**config.mk**
```make
export PLATFORM = ihp-sg13g2
export DESIGN_NAME = rbm_host_sequencer_flat
export DESIGN_NICKNAME = d
export VERILOG_FILES = /design/src/rtl/rbm_host_sequencer_if.sv /design/src/rtl/rbm_host_sequencer.sv /design/src/flat_wrapper.sv
export SDC_FILE = /design/constraint.sdc
export NUM_CORES = 2
export LEC_CHECK = 0
export ABC_AREA = 1
export BUFFER_PORTS_ARGS = -buffer_cell sg13g2_buf_2
export CORE_UTILIZATION = 45
export CTS_CLUSTER_DIAMETER = 30
export DETAILED_ROUTE_END_ITERATION = 6
export GPL_TIMING_DRIVEN = 0
export PLACE_DENSITY = 0.66
export SYNTH_ARGS = -nofsm -noshare
export SYNTH_HDL_FRONTEND = slang
export SYNTH_SLANG_ARGS = --single-unit
```
**constraint.sdc**
```tcl
create_clock -name clock -period 2.7 [get_ports clock]
set_input_delay 0 -clock clock [delete_from_list [all_inputs] [get_ports clock]]
set_output_delay 0 -clock clock [all_outputs]
set_load 0.03 [all_outputs]
```
**src/rtl/rbm_host_sequencer_if.sv**
```systemverilog
// ---------------------------------------------------------------------------
// rbm_host_sequencer_if
// Bundles every non-clock signal between the host sequencer, the pixel
// source, the Main RBM core and the result consumer.
//
// Handshakes: a transfer happens on a rising clock edge where both valid and
// ready are high. A valid, once raised, holds its payload stable until the
// transfer. Ready may be high with valid low, which has no effect.
//   pixel stream : pixel_valid / pixel_ready, payload pixel_in
//   result       : result_valid / result_ready, payload label + max_score
//
// Modports
//   master : the sequencer (drives pixel_ready, core_* controls, results)
//   slave  : the environment (pixel source, Main core, result consumer)
// ---------------------------------------------------------------------------
interface rbm_host_sequencer_if #(
   parameter int input_dim   = 784,
   parameter int output_dim  = 10,
   parameter int w_bitlength = 12,
   parameter int label_bits  = 4
);
   logic                              pixel_in;
   logic                              pixel_valid;
   logic                              pixel_ready;
   logic                              core_reset;
   logic                              core_data_valid;
   logic [input_dim-1:0]              core_input_port;
   logic [output_dim*w_bitlength-1:0] core_output_port;
   logic                              core_finish;
   logic [label_bits-1:0]             label;
   logic [w_bitlength-1:0]            max_score;
   logic                              result_valid;
   logic                              result_ready;
   logic                              busy;

   modport master (
      input  pixel_in, pixel_valid, core_output_port, core_finish, result_ready,
      output pixel_ready, core_reset, core_data_valid, core_input_port,
             label, max_score, result_valid, busy
   );

   modport slave (
      output pixel_in, pixel_valid, core_output_port, core_finish, result_ready,
      input  pixel_ready, core_reset, core_data_valid, core_input_port,
             label, max_score, result_valid, busy
   );
endinterface

```
**src/rtl/rbm_host_sequencer.sv**
```systemverilog
// ---------------------------------------------------------------------------
// rbm_host_sequencer
// Host-side driver for the Main RBM core. Assembles a serial pixel stream
// into the packed input image, pulses the core reset, runs the core until
// its finish rises, captures the packed scores and performs a one-score-per-
// cycle signed argmax, returning the winning label over a valid/ready
// handshake.
//
// Ports
//   clock     : single clock, rising edge
//   reset     : synchronous, active-low
//   bus       : rbm_host_sequencer_if.master (pixel stream, core, result)
//   dbg_state : current FSM state encoding (IDLE=0 LOAD=1 CRST=2 RUN=3
//               SCAN=4 RESULT=5)
// ---------------------------------------------------------------------------
module rbm_host_sequencer #(
   parameter int input_dim   = 784,
   parameter int output_dim  = 10,
   parameter int w_bitlength = 12,
   parameter int label_bits  = 4
) (
   input  logic                        clock,
   input  logic                        reset,
   rbm_host_sequencer_if.master        bus,
   output logic [2:0]                  dbg_state
);

   typedef enum logic [2:0] {
      IDLE   = 3'd0,
      LOAD   = 3'd1,
      CRST   = 3'd2,
      RUN    = 3'd3,
      SCAN   = 3'd4,
      RESULT = 3'd5
   } state_t;

   localparam int cnt_w = (input_dim > 1) ? $clog2(input_dim) : 1;

   state_t                            state;
   state_t                            state_nxt;
   logic [cnt_w-1:0]                  cnt;
   logic [input_dim-1:0]              image;
   logic [1:0]                        crst_cnt;
   logic                              finish_q;
   logic [output_dim*w_bitlength-1:0] scores;
   logic [label_bits-1:0]             idx;
   logic [label_bits-1:0]             label_r;
   logic [w_bitlength-1:0]            max_r;
   logic [w_bitlength-1:0]            cur_score;
   logic                              pixel_xfer;
   logic                              last_pixel;
   logic                              finish_edge;
   logic                              scan_last;
   logic                              run_entry;

   // pixel_ready is high exactly in LOAD, so a transfer is LOAD && valid.
   assign pixel_xfer  = (state == LOAD) && bus.pixel_valid;
   assign last_pixel  = pixel_xfer && (cnt == cnt_w'(input_dim - 1));
   assign finish_edge = (state == RUN) && bus.core_finish && !finish_q;
   assign scan_last   = (state == SCAN) && (idx == label_bits'(output_dim - 1));
   assign run_entry   = (state == CRST) && (state_nxt == RUN);

   // Score currently under inspection by the argmax scan.
   always_comb begin
      cur_score = '0;
      for (int j = 0; j < output_dim; j++) begin
         if (idx == label_bits'(j)) begin
            cur_score = scores[j*w_bitlength +: w_bitlength];
         end
      end
   end

   // State register.
   always_ff @(posedge clock) begin
      if (!reset) begin
         state <= IDLE;
      end else begin
         state <= state_nxt;
      end
   end

   // Next state and Moore-decoded control outputs.
   always_comb begin
      state_nxt           = state;
      bus.pixel_ready     = 1'b0;
      bus.core_reset      = 1'b0;
      bus.core_data_valid = 1'b0;
      bus.result_valid    = 1'b0;
      bus.busy            = 1'b1;
      case (state)
         IDLE: begin
            bus.core_reset = 1'b1;
            state_nxt      = LOAD;
         end
         LOAD: begin
            bus.pixel_ready = 1'b1;
            bus.busy        = 1'b0;
            if (last_pixel) state_nxt = CRST;
         end
         CRST: begin
            bus.core_reset = 1'b1;
            if (crst_cnt == 2'd1) state_nxt = RUN;
         end
         RUN: begin
            bus.core_data_valid = 1'b1;
            if (finish_edge) state_nxt = SCAN;
         end
         SCAN: begin
            if (scan_last) state_nxt = RESULT;
         end
         RESULT: begin
            bus.result_valid = 1'b1;
            bus.busy         = 1'b0;
            if (bus.result_ready) state_nxt = LOAD;
         end
         default: begin
            state_nxt = IDLE;
         end
      endcase
   end

   // Datapath: image assembly, core-reset timer, finish edge detect,
   // score capture and argmax.
   always_ff @(posedge clock) begin
      if (!reset) begin
         cnt      <= '0;
         image    <= '0;
         crst_cnt <= 2'd0;
         finish_q <= 1'b1;
         scores   <= '0;
         idx      <= '0;
         label_r  <= '0;
         max_r    <= '0;
      end else begin
         // Forcing finish_q high on RUN entry means a finish that is already
         // high must fall and rise again before it counts.
         finish_q <= run_entry ? 1'b1 : bus.core_finish;

         if (pixel_xfer) begin
            image[cnt] <= bus.pixel_in;
            cnt        <= last_pixel ? '0 : cnt + 1'b1;
         end

         crst_cnt <= (state == CRST) ? crst_cnt + 2'd1 : 2'd0;

         if (finish_edge) begin
            scores <= bus.core_output_port;
            idx    <= '0;
         end

         // Strictly-greater replacement keeps the lowest index on ties.
         if (state == SCAN) begin
            if ((idx == '0) || ($signed(cur_score) > $signed(max_r))) begin
               label_r <= idx;
               max_r   <= cur_score;
            end
            idx <= idx + 1'b1;
         end
      end
   end

   assign bus.core_input_port = image;
   assign bus.label           = label_r;
   assign bus.max_score       = max_r;
   assign dbg_state           = state;

endmodule

```
**src/flat_wrapper.sv**
```systemverilog
// flat-port wrapper written by rule: the top's interface ports become plain ports
module rbm_host_sequencer_flat 
#(
   parameter int input_dim   = 784,
   parameter int output_dim  = 10,
   parameter int w_bitlength = 12,
   parameter int label_bits  = 4
)
  (clock, reset, dbg_state, bus_pixel_in, bus_pixel_valid, bus_core_output_port, bus_core_finish, bus_result_ready, bus_pixel_ready, bus_core_reset, bus_core_data_valid, bus_core_input_port, bus_label, bus_max_score, bus_result_valid, bus_busy);
  rbm_host_sequencer_if #(.input_dim(input_dim), .output_dim(output_dim), .w_bitlength(w_bitlength), .label_bits(label_bits)) bus_i ();
  input  logic clock;
  input  logic reset;
  output logic [2:0] dbg_state;
  input wire logic [$bits(bus_i.pixel_in)-1:0] bus_pixel_in;
  input wire logic [$bits(bus_i.pixel_valid)-1:0] bus_pixel_valid;
  input wire logic [$bits(bus_i.core_output_port)-1:0] bus_core_output_port;
  input wire logic [$bits(bus_i.core_finish)-1:0] bus_core_finish;
  input wire logic [$bits(bus_i.result_ready)-1:0] bus_result_ready;
  output wire logic [$bits(bus_i.pixel_ready)-1:0] bus_pixel_ready;
  output wire logic [$bits(bus_i.core_reset)-1:0] bus_core_reset;
  output wire logic [$bits(bus_i.core_data_valid)-1:0] bus_core_data_valid;
  output wire logic [$bits(bus_i.core_input_port)-1:0] bus_core_input_port;
  output wire logic [$bits(bus_i.label)-1:0] bus_label;
  output wire logic [$bits(bus_i.max_score)-1:0] bus_max_score;
  output wire logic [$bits(bus_i.result_valid)-1:0] bus_result_valid;
  output wire logic [$bits(bus_i.busy)-1:0] bus_busy;
  assign bus_i.pixel_in = bus_pixel_in;
  assign bus_i.pixel_valid = bus_pixel_valid;
  assign bus_i.core_output_port = bus_core_output_port;
  assign bus_i.core_finish = bus_core_finish;
  assign bus_i.result_ready = bus_result_ready;
  assign bus_pixel_ready = bus_i.pixel_ready;
  assign bus_core_reset = bus_i.core_reset;
  assign bus_core_data_valid = bus_i.core_data_valid;
  assign bus_core_input_port = bus_i.core_input_port;
  assign bus_label = bus_i.label;
  assign bus_max_score = bus_i.max_score;
  assign bus_result_valid = bus_i.result_valid;
  assign bus_busy = bus_i.busy;
  rbm_host_sequencer #(.input_dim(input_dim), .output_dim(output_dim), .w_bitlength(w_bitlength), .label_bits(label_bits)) u_core (.clock(clock), .reset(reset), .bus(bus_i), .dbg_state(dbg_state));
endmodule
```
* Word level (Yosys, flattened, before mapping)
Index checks and enable logic that the tools add are counted.
** Cells by class
- Add/sub/neg operators :: 3
- $lt $le $gt $ge :: 3
- Equal/unequal tests :: 17
- Mux-type cells :: 27
- Bitwise gates (word level) :: 1
- Reductions and logical operators :: 17
** Operators with widths (number)
- bitwise mux 784 bit :: 1
- two-way mux 12 bit :: 10
- case mux 3 bit (6 select lines) :: 1
- equality test 4 x 3 -> 1 bit, second input constant :: 4
- two-way mux 3 bit :: 5
- > comparator 12 bit :: 1
- < comparator 10 x 11 -> 1 bit, second input constant :: 1
- adder 10 x 1 -> 10 bit, second input constant :: 1
- demux 1 bit (select 10 bit) :: 1
- equality test 10 bit, second input constant :: 1
- greater-or-equal comparator 10 x 1 -> 1 bit, second input constant :: 1
- two-way mux 10 bit :: 1
- equality test 3 x 2 -> 1 bit, second input constant :: 3
- equality test 4 x 2 -> 1 bit, second input constant :: 2
- equality test 4 bit, second input constant :: 2
- two-way mux 4 bit :: 2
- logical AND 1 bit :: 7
- equality test 3 bit, second input constant :: 2
- two-way mux 1 bit :: 6
- OR reduction 2 bit :: 3
- adder 4 x 1 -> 4 bit, second input constant :: 1
- equality test 4 x 1 -> 1 bit, second input constant :: 1
- zero test 4 bit :: 1
- AND reduction 2 bit :: 2
- 8 further kinds :: 8
** Word-level totals
- Bits in registers :: 940
- Bits of input ports :: 126
- Output and inout port bits :: 808
- Logic and storage cells :: 77

* Longest topological paths before layout
- Depth in word-level cells :: 14
- Gate-level depth with buffers :: 28
- Depth with buffers taken out :: 24

* Worst setup path after synthesis
Ideal clock, no wire load.
- Path type :: register -> register
- Start :: register u_core.state[0], in the netlist u_core.dbg_state[0]
- End :: register u_core.image[153], in the netlist u_core.bus.core_input_port[153]
- Library setup time :: 0.123 ns
- Arrival time :: 1.735 ns
- Required time :: 2.577 ns
- Slack :: 0.843 ns
- Cell stages (with the launch flop) :: 16
- Path buffers :: 4
- Clock period less this slack :: 1.857 ns
- Path through :: dfrbpq_1 -> inv_1 -> nor2_1 -> inv_1 -> nor2_1 -> nand2_2 -> nor2b_1 -> nand2_1 -> buf_4 -> buf_4 -> nor2b_1 -> buf_2 -> buf_8 -> nand2_1 -> o21ai_1 -> a21oi_1
** On the way
- Longest elaborated chain between the ends :: 2
** RTL lines
- start: declaration :: RTL line rbm_host_sequencer.sv:39 : state_t state;
- start signal: assignment :: RTL line rbm_host_sequencer.sv:78 : state <= state_nxt;
- equality test 3 x 1 -> 1 bit :: RTL line rbm_host_sequencer.sv:57 : assign pixel_xfer = (state == LOAD) && bus.pixel_valid;
- logical AND 1 bit :: RTL line rbm_host_sequencer.sv:57
- end signal: indexed assignment :: RTL line rbm_host_sequencer.sv:140 : image[cnt] <= bus.pixel_in;
- end: declaration :: RTL line rbm_host_sequencer.sv:42 : logic [input_dim-1:0] image;
No other way between the ends.
A chain may end at the register's enable or synchronous reset.

* Worst setup path in the final report
- Start :: register u_core.idx[2]
- End :: register u_core.max_r[3], in the netlist u_core.bus.max_score[3]
** On the way
- Longest elaborated chain between the ends :: 14
- Elaborated cells between the ends (all ways) :: 23
- Classes of those cells :: order compare: 1; eq/ne: 9; mux: 10; reduce/logical: 3
** RTL lines
- start: declaration :: RTL line rbm_host_sequencer.sv:46 : logic [label_bits-1:0] idx;
- start signal: assignment :: RTL line rbm_host_sequencer.sv:157 : idx <= idx + 1'b1;
- zero test 4 bit :: RTL line rbm_host_sequencer.sv:67, rbm_host_sequencer.sv:153
- two-way mux 12 bit (10 in a row) :: RTL line rbm_host_sequencer.sv:67 : if (idx == label_bits'(j)) begin
- > comparator 12 bit :: RTL line rbm_host_sequencer.sv:153 : if ((idx == '0) || ($signed(cur_score) > $signed(max_r))) begin
- logical OR 1 bit :: RTL line rbm_host_sequencer.sv:153
- AND reduction 2 bit (no line)
- end signal: assignment :: RTL line rbm_host_sequencer.sv:155 : max_r <= cur_score;
- end: declaration :: RTL line rbm_host_sequencer.sv:48 : logic [w_bitlength-1:0] max_r;
Parallel ways exist; a longest one is shown, timed or not.

==> metrics.md <==
| Metric | Value |
|---|---|
| Non-filler instance count after layout | roughly 8200 |
| Post-synthesis cell count | 5189 |
| First-pass GRT wire length | ~410000 µm |
| Worst slew pin tran | about 0.56 ns |
| Yosys warns | 1 |
| Most frequent cells in the layout | buf_2, dfrbpq_1, tiehi |
| Synth top area cells | dfrbpq_1, a21oi_1, nor3_1, o21ai_1, nand2_1 |
| Placer Congestion | 0.600 |
| Post-synthesis mux area share | 0 |
| Initial Util | 0.453 |
| Final Hold Fails | 0 |
| Synth unique cells | 34 |
| Width of the die | between 400 and 500 µm |
| Worst setup SP type | flip-flop |
| Fin util | 0.676 |
| Setup crit end kind | flip-flop |
| Pre-CTS setup slack | -0.0584 ns |
| Fillers | approximately 8600 |
| Leakage power | roughly 4600 nW |
| Outcome | finished with violations |
| Hold slack | approximately 0.12 ns |
| Xor/xnor cell area share of the yosys netlist | 0.000357 |
| Largest area contributor in the netlist | dfrbpq_1 |
| Share of post-route cells with drive strength above 1 | 0.202 |
| Final instance area | 0.122 mm² |
| Worst EP arrival | 2.83 ns |
| Hold crit path type | in2reg |
| Register area share after synthesis | 0.566 |
| Synthesized flop and latch total | 940 |
| I/O pins | about 930 |
| Detail Route Antenna Nets | 0 |
| Vias | 48500 |
| Finish-stage setup viols | 0 |
| Tcrit/Tclk final | 0.934 |
| Failing checks | max-fanout violations |
| DIE AREA | ~0.21 mm² |
| Final #Nets | between 8000 and 9000 |
| Max-cap violations | 0 |
| DRT iter0 DRCs | 4192 |
| Setup CP Type | reg2reg |
| Placed Cells | 7480 |
| Max_slew headroom | 0.778 |
| Clock Latency Late Sink | roughly 0.43 ns |
| HPWL Detailed | between 200000 and 250000 µm |
| Initial antenna violation count | 0 |
| Critical Path Fanout Max | 8 |
| Worst Clk Skew | 0.0119 ns |
| Final WS setup | 0.180 ns |
| Total gr overflow | 0 |
| Layout area overhead | 49.5% |
| Ant diodes | 0 |
| Share of the synthesized area in the top cell type | 0.566 |
| Worst vdd ir | approximately 13 mV |
| PwrDens | 411 mW/mm² |
| Largest net degree at the start of global routing | 17 |
| Max-fanout violation count | 1 |
| # port buffers | roughly 930 |
| Max Clock Freq | 397 MHz |
| H-tree depth | 6 |
| Commonest non-fill, non-tap cell in the layout | buf_2 |
| TAP cells | 0 |
| Core ar. | approximately 0.18 mm² |
| Min Tclk post-route | about 2.5 ns |
| CTS sink cnt | 940 |
| Required @ worst endpoint | approximately 3.0 ns |
| TritonCTS Buffers | roughly 370 |
| Post-DP Area | ~0.1 mm² |
| Vias in the first global route | roughly 46000 |
| Simple-Gate Fraction of Synth Area | 0.162 |
| Via-to-Cell Ratio | 5.92 |
| Final number of max-transition violations | 0 |
| GRT Total Usage | 0.173 |
| First drt pass iteration count | 5 |
| Largest family of logic cells by synthesized area | compound AO/OA/AOI/OAI gates |
| Post-synthesis compound-gate area fraction | 0.170 |
| CTS tree | done |
| Post-Syn Area | around 0.08 mm² |
| Routed WL | 295000 µm |
| Die Height | around 460 µm |
| Root Buffer | buf_16 |
| Drt wl/cell | roughly 36 µm |
| # rows | approximately 110 |
| Number of remaining DRC errors | 0 |
| Clock buffer depth | 4 |
| Mean Syn Cell Area | between 15 and 20 µm² |
| Clock slew at reported path FFs | roughly 0.020 ns |
-- cells by family after synthesis --
family                    after synthesis
buffers and inverters                1185
xor gates and xnor gates                2
AOI/OAI and AO/OA                    1517
DFF                                   940
other                                   1
and+or+nand+nor                      1544
-- through the flow --
step | power (mW) | TNS [ns]
global placement | 19.8 | 0
detailed placement | 19.9 | -0.367
global route | 50.6 | -0.00973
floorplan | 19.5 | 0
finish | 49.9 | 0
CTS | 49.7 | 0
-- routing by layer --
layer / share of wire / global-route usage / up-vias / wire, µm
Metal1: - / - / 22900 / -
Metal2: 0.47 / 0.402 / 22900 / 138000
Metal3: 0.44 / 0.276 / 2573 / 129000
Metal4: 0.089 / 0.0258 / 111 / 26200
Metal5: 0.0063 / 0.00230 / - / 1850
-- worst paths after layout --
kind,cells after the start,endpoint,start,slack [ns]
max,24,u_core.bus.max_score[3],u_core.idx[2],0.18
min,4,u_core.scores[69],bus_core_output_port[69],0.12
max reg2reg,24,u_core.bus.max_score[3],u_core.idx[2],0.18
min reg2reg,1,u_core.crst_cnt[0],u_core.crst_cnt[0],0.28
-- Yosys cell counts --
| cell type | instances |
|---|---|
| inv_8 | 2 |
| xnor2_1 | 2 |
| buf_8 | 13 |
| buf_2 | 80 |
| nor2b_1 | 31 |
| nand4_1 | 1 |
| buf_1 | 390 |
| and2_1 | 1 |
| inv_2 | 9 |
| nand2b_2 | 1 |
| o21ai_1 | 593 |
| buf_4 | 20 |
| a21oi_1 | 914 |
| nand2_2 | 42 |
| nor2_2 | 15 |
| a22oi_1 | 7 |
| buf_16 | 6 |
| inv_1 | 652 |
| inv_4 | 13 |
| nor3_1 | 618 |
| nor4_1 | 80 |
| nand3_1 | 62 |
| nand2_1 | 537 |
| nand3b_1 | 1 |
| nor2_1 | 122 |
| nor2b_2 | 13 |
| dfrbpq_1 | 940 |
| nand2b_1 | 9 |
| nor4_2 | 3 |
| a21oi_2 | 1 |
| and3_1 | 2 |
| tiehi | 1 |
| nor3_2 | 6 |
| a221oi_1 | 2 |
-- flip-flops by register name, indices dropped and copies added (netlist names) --
name,count
u_core.finish_q,1
u_core.crst_cnt,2
u_core.cnt,10
u_core.scores,120
u_core.idx,4
u_core.bus.core_input_port,784
u_core.bus.label,4
u_core.bus.max_score,12
u_core.dbg_state,3
-- repair_timing --
action / CTS / global route
hold endpoints to repair: 129 / 0
setup buffers: 0 / 5
hold buffers: 124 / 0
cloned: 0 / 0
pin swaps: 0 / 2
setup endpoints to repair: 8 / 10
resized for setup: 1 / 6
-- worst max-delay path, cell delays in order (launching register included) --
cell and delay [ns]:
dfrbpq_1 0.19, buf_16 0.09, inv_4 0.03, nor2_2 0.05, buf_8 0.08, buf_1 0.17, nand2_2 0.12, buf_4 0.12
nor2_1 0.04, nor3_1 0.10, nor2b_1 0.16, nand2_2 0.11, a22oi_1 0.17, nand2_1 0.11, nor3_2 0.12, a21oi_2 0.07
nand2_2 0.04, nand2_2 0.05, buf_8 0.09, nand2_2 0.04, buf_8 0.09, buf_16 0.07, buf_4 0.13, nand2_2 0.06
nor2b_2 0.09
-- final cells by class --
type | count | area, µm² | area share
clock inverters | 159 | 1010 | 0.00833
inverters | 676 | 3790 | 0.0312
tie cells | 940 | 6820 | 0.0561
repair buffers | 1481 | 13600 | 0.112
multi-input cells | 3063 | 27000 | 0.222
flip-flops and latches | 940 | 46000 | 0.379
plain buffers | 509 | 4430 | 0.0364
clock buffers | 426 | 18800 | 0.155
-- power breakdown --
group / switching [mW] / internal [mW] / total, mW
Combinational: 0.726 / 0.292 / 1.02
Clock: 7.53 / 22.4 / 30.0
Sequential: 0.00392 / 18.9 / 18.9
No activity file was read; power rests on OpenSTA's default activity.
